===== config.mk =====
export PLATFORM = asap7
export DESIGN_NAME = branch_predictor
export DESIGN_NICKNAME = d
export VERILOG_FILES = /design/src/rtl/branch_predictor.sv
export SDC_FILE = /design/constraint.sdc
export NUM_CORES = 1
export LEC_CHECK = 0
export ABC_AREA = 1
export ABC_CLOCK_PERIOD_IN_PS = 540
export CORE_AREA = 1 1 36.6 43.9
export CORNER = WC
export DETAILED_ROUTE_END_ITERATION = 7
export DIE_AREA = 0 0 37.6 44.9
export DONT_BUFFER_PORTS = 1
export HOLD_SLACK_MARGIN = 12.0
export PLACE_DENSITY_LB_ADDON = 0.15
export SYNTH_ARGS = -nofsm -noshare
export SYNTH_HDL_FRONTEND = slang
export SYNTH_SLANG_ARGS = --single-unit
export TNS_END_PERCENT = 20

===== constraint.sdc =====
# times in ps, capacitances in fF
create_clock -name clk -period 540 [get_ports clk]
set_input_delay 27 -clock clk [delete_from_list [all_inputs] [get_ports clk]]
set_output_delay 27 -clock clk [all_outputs]
set_load 0.5 [all_outputs]

===== src/rtl/branch_predictor.sv =====
// Direct-mapped branch target predictor with 2-bit counters and one outstanding speculation.
// Optional perf counters: define BRANCH_PREDICTOR_PERF_COUNTERS_EN.
module branch_predictor #(
  parameter int DATABITWIDTH = 16,
  parameter int INDEXBITS    = 4
) (
  input  logic                    clk,
  input  logic                    clk_en,
  input  logic                    sync_rst,
  input  logic                    StallEnable,
  input  logic                    BranchFetched,
  input  logic [DATABITWIDTH-1:0] FetchPC,
  input  logic                    EndSpeculationPulse,
  input  logic                    BranchTaken,
  input  logic                    MispredictedSpeculationPulse,
  input  logic [DATABITWIDTH-1:0] ActualDestination,
  output logic                    Speculating,
  output logic                    BeginSpeculationPulse,
  output logic                    PredictingTrue,
  output logic                    RelativeSpeculation,
  output logic [DATABITWIDTH-1:0] SpeculativeDestination,
  output logic [15:0]             PredictionCount,
  output logic [15:0]             MispredictCount
);

  localparam int TW = DATABITWIDTH - INDEXBITS;
  localparam int NE = 1 << INDEXBITS;

  localparam logic IDLE = 1'b0;
  localparam logic SPEC = 1'b1;

  logic                    valid_q [NE];
  logic [TW-1:0]           tag_q   [NE];
  logic [DATABITWIDTH-1:0] tgt_q   [NE];
  logic [1:0]              cnt_q   [NE];

  logic                 state_q;
  logic [INDEXBITS-1:0] ridx_q;
  logic [TW-1:0]        rtag_q;
  logic                 rhit_q;
  logic [1:0]           rcnt_q;
  logic                 rpred_q;

  logic [INDEXBITS-1:0] idx;
  logic [TW-1:0]        tag;
  logic                 hit;
  logic                 spec_start;
  logic                 spec_end;
  logic [1:0]           cnt_d;

  assign idx = FetchPC[INDEXBITS-1:0];
  assign tag = FetchPC[DATABITWIDTH-1:INDEXBITS];
  assign hit = valid_q[idx] && (tag_q[idx] == tag);

  assign Speculating           = (state_q == SPEC);
  assign BeginSpeculationPulse = BranchFetched && (state_q == IDLE) && ~sync_rst;
  assign PredictingTrue        = BeginSpeculationPulse && hit && cnt_q[idx][1];
  assign RelativeSpeculation   = 1'b0;
  assign SpeculativeDestination =
    PredictingTrue ? tgt_q[idx] : '0;

  assign spec_start = clk_en && ~StallEnable && BeginSpeculationPulse;
  assign spec_end   = clk_en && EndSpeculationPulse && (state_q == SPEC);

  always_comb begin
    cnt_d = rcnt_q;
    if (BranchTaken) begin
      if (rcnt_q != 2'b11) cnt_d = rcnt_q + 2'b01;
    end else begin
      if (rcnt_q != 2'b00) cnt_d = rcnt_q - 2'b01;
    end
  end

  always_ff @(posedge clk) begin
    if (sync_rst) begin
      state_q <= IDLE;
      ridx_q  <= '0;
      rtag_q  <= '0;
      rhit_q  <= 1'b0;
      rcnt_q  <= '0;
      rpred_q <= 1'b0;
      for (int i = 0; i < NE; i++) begin
        valid_q[i] <= 1'b0;
        cnt_q[i]   <= 2'b01;
      end
    end else if (spec_start) begin
      state_q <= SPEC;
      ridx_q  <= idx;
      rtag_q  <= tag;
      rhit_q  <= hit;
      rcnt_q  <= cnt_q[idx];
      rpred_q <= PredictingTrue;
    end else if (spec_end) begin
      state_q <= IDLE;
      if (rhit_q) begin
        cnt_q[ridx_q] <= cnt_d;
        if (BranchTaken) tgt_q[ridx_q] <= ActualDestination;
      end else if (BranchTaken) begin
        valid_q[ridx_q] <= 1'b1;
        tag_q[ridx_q]   <= rtag_q;
        tgt_q[ridx_q]   <= ActualDestination;
        cnt_q[ridx_q]   <= 2'b10;
      end
    end
  end

  // Captured prediction is kept for debug visibility only.
  logic unused_rpred;
  assign unused_rpred = rpred_q;

`ifdef BRANCH_PREDICTOR_PERF_COUNTERS_EN
  logic [15:0] pcnt_q;
  logic [15:0] mcnt_q;

  always_ff @(posedge clk) begin
    if (sync_rst) begin
      pcnt_q <= '0;
      mcnt_q <= '0;
    end else begin
      if (spec_start && pcnt_q != 16'hFFFF)
        pcnt_q <= pcnt_q + 16'd1;
      if (spec_end && MispredictedSpeculationPulse &&
          mcnt_q != 16'hFFFF)
        mcnt_q <= mcnt_q + 16'd1;
    end
  end

  assign PredictionCount = pcnt_q;
  assign MispredictCount = mcnt_q;
`else
  assign PredictionCount = '0;
  assign MispredictCount = '0;

  logic unused_mispred;
  assign unused_mispred = MispredictedSpeculationPulse;
`endif

endmodule


# ---- Word-level counts from Yosys, hierarchy flattened
# Memories as Yosys holds them, arrays and structs flattened.
# Cells that the tools add are included.
dict set report classes {
  mux 32
  n_eq_ne 2
  n_bitwise 5
  addsub 2
  n_reduce_logical 13
}
# op n
set op_table {}
lappend op_table {{$mux W16} 2}
lappend op_table {{$mux W1} 23}
lappend op_table {{$eq A12 B12 Y1} 1}
lappend op_table {{$mux W2} 5}
lappend op_table {{$logic_and A1 B1 Y1} 9}
lappend op_table {{$mux W4} 2}
lappend op_table {{$reduce_bool A2 Y1} 2}
lappend op_table {{$not A1 Y1} 3}
lappend op_table {{$add A2 B1 Y2 const B} 1}
lappend op_table {{$ne A2 B2 Y1 const B} 1}
lappend op_table {{$or A1 B1 Y1} 2}
lappend op_table {{$reduce_or A2 Y1} 1}
lappend op_table {{$sub A2 B1 Y2 const B} 1}
lappend op_table {{$reduce_or A1 Y1} 1}
dict set report totals {
  mem_count 4
  word_cells 63
  register_bits 20
  output_inout_bits 52
  input_bits 40
  mem_bits_rw 496
}
# name words width read_ports rd_clocked_by_memory_dff write_ports line
set memory_table {}
lappend memory_table {tgt_q 16 16 1 0 1 34} ;# logic [DATABITWIDTH-1:0] tgt_q [NE];
lappend memory_table {tag_q 16 12 1 0 1 33} ;# logic [TW-1:0] tag_q [NE];
lappend memory_table {cnt_q 16 2 1 0 16 35} ;# logic [1:0] cnt_q [NE];
lappend memory_table {valid_q 16 1 1 0 16 32} ;# logic valid_q [NE];

# ---- Logic depth before layout (Yosys ltp)
# Gate-level depths: netlist of run 1.
dict set report logic_depth {
  ltp_word 10
  ltp_mapped 16
  mapped_depth_nobuf 13
}

# ---- Least setup slack after synthesis of run 1
# Ideal clock, no wire load.
dict set report synth_path {
  path_type {register to register}
  start {reg state_q, in the netlist Speculating}
  end {mem tgt_q[1][11]}
  n_path_buf 2
  required_time_ps 511.7
  setup_time_ps 28.3
  stages_incl_launch_ff 11
  arrival_time_ps 457.5
  period_less_slack_ps 485.8
  setup_slack_ps 54.2
  cell_sequence {DFFHQNx1 > NOR2x1 > AND2x2 > AND3x1 > AO21x1 > BUFx2 > AND2x2 > NAND2x1 > BUFx3 > NAND2x1 > OA21x2}
}
dict set report synth_via {
  elab_chain_cells 8
  elab_cells_between_ends 14
  classes_between {mux: 8; bitwise: 2; reduce/logical: 4}
}
# element line
set synth_lines {}
lappend synth_lines {{from (decl)} 37} ;# logic state_q;
lappend synth_lines {{from (signal assigned)} 76} ;# state_q <= IDLE;
lappend synth_lines {{from (signal assigned)} 87} ;# state_q <= SPEC;
lappend synth_lines {{from (signal assigned)} 94} ;# state_q <= IDLE;
lappend synth_lines {{$not A1 Y1} 56} ;# assign BeginSpeculationPulse = BranchFetched && (state_q == IDLE) && ~sync_rst;
lappend synth_lines {{$logic_and A1 B1 Y1 (2 in a row)} 56}
lappend synth_lines {{$logic_and A1 B1 Y1} 62} ;# assign spec_start = clk_en && ~StallEnable && BeginSpeculationPulse;
lappend synth_lines {{$mux W1} 86} ;# end else if (spec_start) begin
lappend synth_lines {{$mux W1} 75} ;# if (sync_rst) begin
lappend synth_lines {{$mux W1, on equally long branches} {97, 101}}
lappend synth_lines {{$or A1 B1 Y1 (no source line) *} --}
lappend synth_lines {{to (decl)} 34}
# Mark *: on every way between the ends. The rest lies on a longest branch, timed or not.

# ---- Final worst setup path of run 1
dict set report layout_path {
  start {in FetchPC[1]}
  end {out SpeculativeDestination[14]}
}
dict set report layout_via {
  elab_chain_cells 6
  elab_cells_between_ends 9
  classes_between {eq/ne: 1; mux: 1; reduce/logical: 3; memory: 4}
}
# element line
set layout_lines {}
lappend layout_lines {{from (decl)} 12} ;# input logic [DATABITWIDTH-1:0] FetchPC,
lappend layout_lines {{$mem_v2 Z16 W12} --}
lappend layout_lines {{$eq A12 B12 Y1} 53} ;# assign hit = valid_q[idx] && (tag_q[idx] == tag);
lappend layout_lines {{$logic_and A1 B1 Y1} 53}
lappend layout_lines {{$logic_and A1 B1 Y1 (2 in a row)} 57} ;# assign PredictingTrue = BeginSpeculationPulse && hit && cnt_q[idx][1];
lappend layout_lines {{$mux W16 *} 60} ;# PredictingTrue ? tgt_q[idx] : '0;
lappend layout_lines {{to (decl)} 21} ;# output logic [DATABITWIDTH-1:0] SpeculativeDestination,
# Marks and branches as above.

==> impl_metrics.csv, run 1 <==
group,metric,value,unit
setup_path,cp.buffers_inverters,7,
die,rows,158,
sta,setup_violations,17,
synthesis,synth_seq_area_share,39.8,%
sta,clock.fmax,1.64,GHz
sta,skew,11.0,ps
die,fp.dieArea,0.00169,mm^2
grt,grt_pass1_wl,15100,um
sta,period_share,113,%
clock_network,clk_latency,116,ps
synthesis,ys_types,34,
synthesis,synth_seq_cells,516,
clock_network,h-tree-depth,2,
detailed_routing,wire_per_inst,3.14,um
status,status,"finished, violations left",
power,p_comb_share,9.1,%
setup_path,critPathKind,"input pin to output pin",
layout,drive_gt1_share,25.0,%
power,switching_share,22.7,%
job,cap_violations,0,
detailed_routing,drcViolationCount,0,
die,start_util,24.9,%
synthesis,synth_area,378,um^2
detailed_routing,drt-total-wl,10800,um
placed_design,portBuffers,0,
layout,area.growth.synth_to_final,9.18,%
status,failed_checks,"setup timing",
grt,grt_max_degree,134,
synthesis,yosysMostFrequentCell,"DFFHQNx1",
synthesis,netlist.area_leader.share,39.8,%
placed_design,gp_congestion,0.569,
setup_path,critPathLaunchType,"input pin",
power,p_total,2050,uW
die,die_w,37.6,um
setup_path,worstSetupEndpointType,"output pin",
layout,final_core_util,27.2,%
worst_hold_path,hp-class,"input pin to register",
synthesis,synth_top_area_cell,"DFFHQNx1",
power,pwr-share-seq,44.6,%
detailed_routing,drt-initial-drc-count,358,
sta,worstMarginPinSlew,242,ps
sta,drv_slew,0,
setup_path,crit_family,"buffers and inverters",
grt,grt_usage,7.39,%
setup_path,path_cells,"BUFx24, BUFx24, INVx13, BUFx12f, AO21x1, NOR2x1, INVx1, NAND2x1, NAND2x1, INVx1, OAI21x1, NAND2x1, NAND3x1, NOR2x2, NAND3x2, BUFx12f, NOR2x2",
synthesis,ys.flop_type,"DFFHQNx1",
grt,grt_pass1_vias,23461,
synthesis,synthCells,2982,
sta,max_slew_margin,24.4,%
setup_path,path_common_cell,"NAND2x1",
power,p_switching,465,uW
layout,antennaDiodeCount,0,
sta,fin_crit,608,ps
power,powerDensity,4970,mW/mm^2
setup_path,critPathMaxFanout,61,
synthesis,ys_top_cells_by_area,"DFFHQNx1, AO21x1, NAND2x1",
synthesis,avgSynthCellArea,0.127,um^2
grt,gr-total-overflow,0,
die,ios,92,
setup_path,crit_required,513,ps
power,intPower,1580,uW
placed_design,hpwl,6730,um
layout,layout.nets,3063,
detailed_routing,drtAntennaViolNets,0,
sta,fin_ws,-68.1,ps
synthesis,async_flop_share,0,%
setup_path,crit_slowest_cell,"BUFx24",
clock_network,cts_max_path_buffers,3,
layout,fillCellCount,6659,
sta,final_hold_viol_count,0,
power,clkPwrFrac,46.3,%
placed_design,dp_slack,-78.7,ps
detailed_routing,num_vias,26061,
clock_network,cts_tree,"built",
clock_network,cts.sinks,516,
setup_path,r2r_setup_slack,15,ps
synthesis,ys_top_cells_by_count,"DFFHQNx1, AO21x1, NAND2x1",
sta,rsz0062_at_grt,"yes",
detailed_routing,first_pass_iters,4,
die,die_h,44.9,um
clock_network,cts_root_buf,"BUFx16f",
detailed_routing,via_per_inst,7.57,
die,coreArea,0.00152,mm^2
setup_path,arrival,581,ps
power,ir_worst_vdd,2.55,mV
synthesis,synth_warnings,1,
clock_network,clkTransAtPathRegs,19,ps
setup_path,max_stage_delay,62,ps
power,p_leak,5.29,uW
clock_network,numCtsBuffers,35,
==> power groups by stage <==
stage	Sequential [uW]	Clock (uW)	Combinational, uW
2_1_floorplan	941	0	156
3_5_place_dp	945	0	163
3_3_place_gp	945	0	163
5_1_grt	915	992	197
4_1_cts	916	965	185
6_report	916	951	186
==> worst paths after layout <==
path	from	end	cells after the start
hold reg to reg	valid_q[7]	valid_q[7]	1
setup reg to reg	Speculating	tgt_q[10][4]	10
hold / removal	ActualDestination[11]	tgt_q[2][11]	4
setup / recovery	FetchPC[1]	SpeculativeDestination[14]	17
==> layout make-up <==
| class | instances | area, um^2 | share of cell area [%] |
|---|---|---|---|
| Inverter | 180 | 8.27 | 2.00 |
| Clock inverter | 5 | 1.27 | 0.307 |
| Tie cell | 33 | 1.44 | 0.350 |
| Clock buffer | 55 | 18.4 | 4.47 |
| Multi-Input combinational cell | 1976 | 194 | 46.9 |
| Sequential cell | 516 | 150 | 36.5 |
| Tap cell | 396 | 11.5 | 2.80 |
| Timing Repair Buffer | 281 | 27.6 | 6.69 |
==> worst reg2reg max path, stage by stage, from the launching register on <==
cell,delay (ps)
DFFHQNx1,85
NOR2x1,26
AND2x2,45
AND3x1,52
AO21x1,34
BUFx10,44
AND2x2,53
NAND2x1,26
BUFx4f,57
NAND2x1,45
OA21x2,36
==> metrics by stage <==
stage	area (um^2)	TNS (ps)	cells	hold WS (ps)
floorplan	379	0	3014	44.1
detailed placement	381	-1242	3254	29.4
finish	413	-1128	3442	24.7
CTS	410	-1490	3431	13.9
global route	413	-1747	3442	19.3
global placement	381	-1361	3254	29.2
==> sequential cells by signal, summed over array words and instances (netlist names) <==
signal / flops
rtag_q: 12
Speculating: 1
ridx_q: 4
tgt_q: 256
rcnt_q: 2
valid_q: 16
rhit_q: 1
tag_q: 192
cnt_q: 32
==> logic make-up after synthesis <==
family                   count (synthesis)  synth area share [%]
other                                    1                0.0116
buffers and inverters                  489                  9.01
adder cells (fa/ha/maj)                  2                0.0694
flip-flops                             516                  39.8
AND/OR/NAND/NOR                        759                  18.0
AO/OA/AOI/OAI                         1215                  33.1
==> timing repair <==
item | CTS | global route
pin swaps | 0 | 7
hold buffers | 117 | 1
setup buffers | 0 | 2
setup endpoints to repair | 17 | 149
hold endpoints to repair | 314 | 1
gates cloned | 0 | 7
==> per-layer routing <==
metal / up-vias / routed length, um / global-route usage, %
M3: 886 / 5630 / 16.3
M7: - / 0 / 0
M6: 0 / 0 / 0
M1: 9877 / - / -
M2: 15181 / 4480 / 17.0
M5: 0 / 173 / 1.12
M4: 117 / 521 / 1.17
==> placed cells by master (no fill, tap or decap), types with 17 or more instances in the layout <==
| master | n |
|---|---|
| NAND2x1 | 418 |
| AND3x1 | 28 |
| NOR2x1 | 178 |
| TIELOx1 | 33 |
| BUFx3 | 20 |
| AOI21x1 | 200 |
| INVx1 | 175 |
| AO21x1 | 447 |
| AND2x2 | 72 |
| BUFx2 | 198 |
| OA21x2 | 314 |
| OR3x1 | 34 |
| DFFHQNx1 | 516 |
| OAI21x1 | 210 |
| BUFx24 | 37 |
| BUFx6f | 48 |
| AOI22x1 | 17 |
Note: power is estimated with default switching activity, not from simulation.
==> inputs of run 2 (changes only) <==
Settings changed: CORE_AREA 1 1 36.6 43.9 to 1 1 32.9 49, DIE_AREA 0 0 37.6 44.9 to 0 0 33.9 50.
==> run 2 against run 1 <==
Net effect:
- critical path type is now register to output pin
- sequential power about the same
- critical path depth shrank 4
- global-route usage is 0.098 points higher
- clock power is 12% lower
- wire length is 0.88% higher
- cell count is 2.1% higher
- die area grew 0.40%
- first-iteration DRC count is 4.2% lower
- maximum frequency is 1.7% lower
- the run still ends with setup timing unresolved
- utilization shrank 0.052 points
- register-to-register slack got worse by 6 ps
- largest power group is now sequential cells
==> impl_metrics.csv, run 2 (same netlist as run 1, synthesis figures left out) <==
group,metric,value,unit
status,status,"finished, violations left",
status,failed_checks,"setup timing",
clock_network,clk_latency,126,ps
grt,gr-total-overflow,0,
setup_path,worstSetupEndpointType,"output pin",
clock_network,clkTransAtPathRegs,23,ps
worst_hold_path,hp-class,"input pin to register",
placed_design,placed_cell_area,385,um^2
layout,layout_common_cells,"DFFHQNx1, AO21x1, NAND2x1",
detailed_routing,first_pass_iters,4,
clock_network,cts.sinks,516,
placed_design,portBuffers,0,
detailed_routing,drt-initial-drc-count,343,
clock_network,cts_tree,"built",
sta,final_hold_viol_count,0,
setup_path,critPathMaxFanout,6,
setup_path,crit_slowest_cell,"DFFHQNx1",
grt,grt_usage,7.49,%
detailed_routing,drcViolationCount,0,
detailed_routing,num_vias,26189,
grt,grt_pass1_vias,24076,
setup_path,critPathKind,"register to output pin",
sta,drv_slew,0,
power,clkPwrFrac,43.3,%
detailed_routing,drt-total-wl,10900,um
layout,reg_top3,"tgt_q (256), tag_q (192), cnt_q (32)",
sta,fin_ws,-78.3,ps
setup_path,path_cells,"INVx2, NAND2x1, AOI21x1, OAI21x1, NOR2x1, BUFx3, NOR3x1, NOR2x1, NAND2x1, NOR3x1, NAND3x2, BUFx6f, NOR2x2",
grt,grt_max_degree,130,
sta,period_share,115,%
sta,clock.fmax,1.62,GHz
power,p_leak,5.30,uW
setup_path,arrival,591,ps
sta,max_slew_margin,17.9,%
power,powerDensity,4700,mW/mm^2
placed_design,hpwl,7170,um
layout,max_flop_register,"tgt_q",
placed_design,dp_slack,-60.8,ps
die,ios,92,
detailed_routing,via_per_inst,7.45,
job,cap_violations,0,
power,p_comb_share,9.7,%
clock_network,cts_root_buf,"BUFx16f",
clock_network,cts_max_path_buffers,3,
clock_network,numCtsBuffers,31,
detailed_routing,drtAntennaViolNets,0,
die,fp.dieArea,0.00170,mm^2
sta,fin_crit,618,ps
detailed_routing,wire_per_inst,3.10,um
power,p_switching,453,uW
sta,skew,12.5,ps
placed_design,gp_congestion,0.568,
die,die_w,33.9,um
die,rows,177,
sta,setup_violations,17,
sta,whs,22.7,ps
grt,grt_pass1_wl,15500,um
setup_path,critPathLaunchType,"register",
die,coreArea,0.00152,mm^2
layout,drive_gt1_share,25.9,%
layout,layout.nets,3093,
power,switching_share,23.3,%
setup_path,max_stage_delay,82,ps
die,start_util,24.8,%
die,die_h,50,um
layout,area.growth.synth_to_final,9.46,%
layout,largest_register_ffs,256,
clock_network,h-tree-depth,1,
power,intPower,1480,uW
sta,rsz0062_at_grt,"yes",
layout,fin_cells,3516,
setup_path,crit_required,513,ps
layout,antennaDiodeCount,0,
setup_path,crit_family,"simple AND/OR/NAND/NOR gates",
layout,final_common_cell,"DFFHQNx1",
layout,fillCellCount,6760,
layout,stdcell_area,414,um^2
sta,worstMarginPinSlew,263,ps
placed_design,place_inst,3327,
power,pwr-share-seq,47.1,%
setup_path,cp.buffers_inverters,3,
power,ir_worst_vdd,3.16,mV
-- run 2: cell count changes in the layout (fill, tap and decap cells not counted), moves of 3 or more --
cell,before,now
AND2x2,72,60
AND2x4,1,13
BUFx6f,48,60
BUFx2,198,209
BUFx3,20,31
BUFx24,37,31
NOR2x1,178,172
NOR2x2,11,17
INVx3,1,6
BUFx16f,7,3
BUFx10,7,4
BUFx12f,5,2
BUFx5,3,6
-- run 2: stage by stage --
step / setup TNS [ps] / util [%] / total power [uW]
6_report: -1258 / 27.2 / 1940
5_1_grt: -2141 / 27.2 / 1990
4_1_cts: -1564 / 27.0 / 1960
3_5_place_dp: -897 / 25.3 / 1110
3_3_place_gp: -904 / 25.3 / 1110
2_1_floorplan: 0 / - / 1100
-- run 2: worst min-delay path, cell delays in order --
cell and delay [ps]:
BUFx2 23, BUFx2 26, BUFx2 49, OA21x2 45
-- run 2: layer usage --
layer / GRT usage (%) / wire [um] / vias up / share of wire [%]
M2: 16.7 / 4350 / 15193 / 40
M4: 1.01 / 531 / 118 / 4.9
M7: 0 / 0 / - / 0
M5: 1.00 / 175 / 0 / 1.6
M1: - / - / 9934 / -
M3: 17.1 / 5840 / 944 / 54
M6: 0 / 0 / 0 / 0
-- run 2: final cells by class --
class / instances / area, um^2 / share of cell area, %
Tap cell: 443 / 12.9 / 3.12
Inverter: 180 / 8.22 / 1.99
Clock inverter: 9 / 1.09 / 0.264
Clock buffer: 44 / 15.3 / 3.70
Multi-Input combinational cell: 1976 / 195 / 47.1
Tie cell: 33 / 1.44 / 0.349
Sequential cell: 516 / 150 / 36.4
Timing Repair Buffer: 315 / 29.5 / 7.14
-- run 2: path summary, 6_finish.rpt --
path	from	end	slack (ps)	cells past startpoint
min	ActualDestination[15]	tgt_q[14][15]	23	4
max reg2reg	Speculating	tgt_q[7][9]	9	10
max	tag_q[7][4]	SpeculativeDestination[10]	-78	13
min reg2reg	valid_q[11]	valid_q[11]	78	1
-- run 2: power by group through the flow --
stage               combinational (uW)  clock [uW]  sequential [uW]
floorplan                          156           0              941
global placement                   166           0              944
detailed placement                 166           0              944
CTS                                189         853              915
global route                       198         880              914
finish                             188         840              914
-- run 2: what timing repair did --
action	in CTS	in global routing
setup buffers	3	5
hold buffers	122	0
pin swaps	10	12
gates cloned	1	5
setup endpoints to repair	17	209
endpoints found under the hold margin	323	0
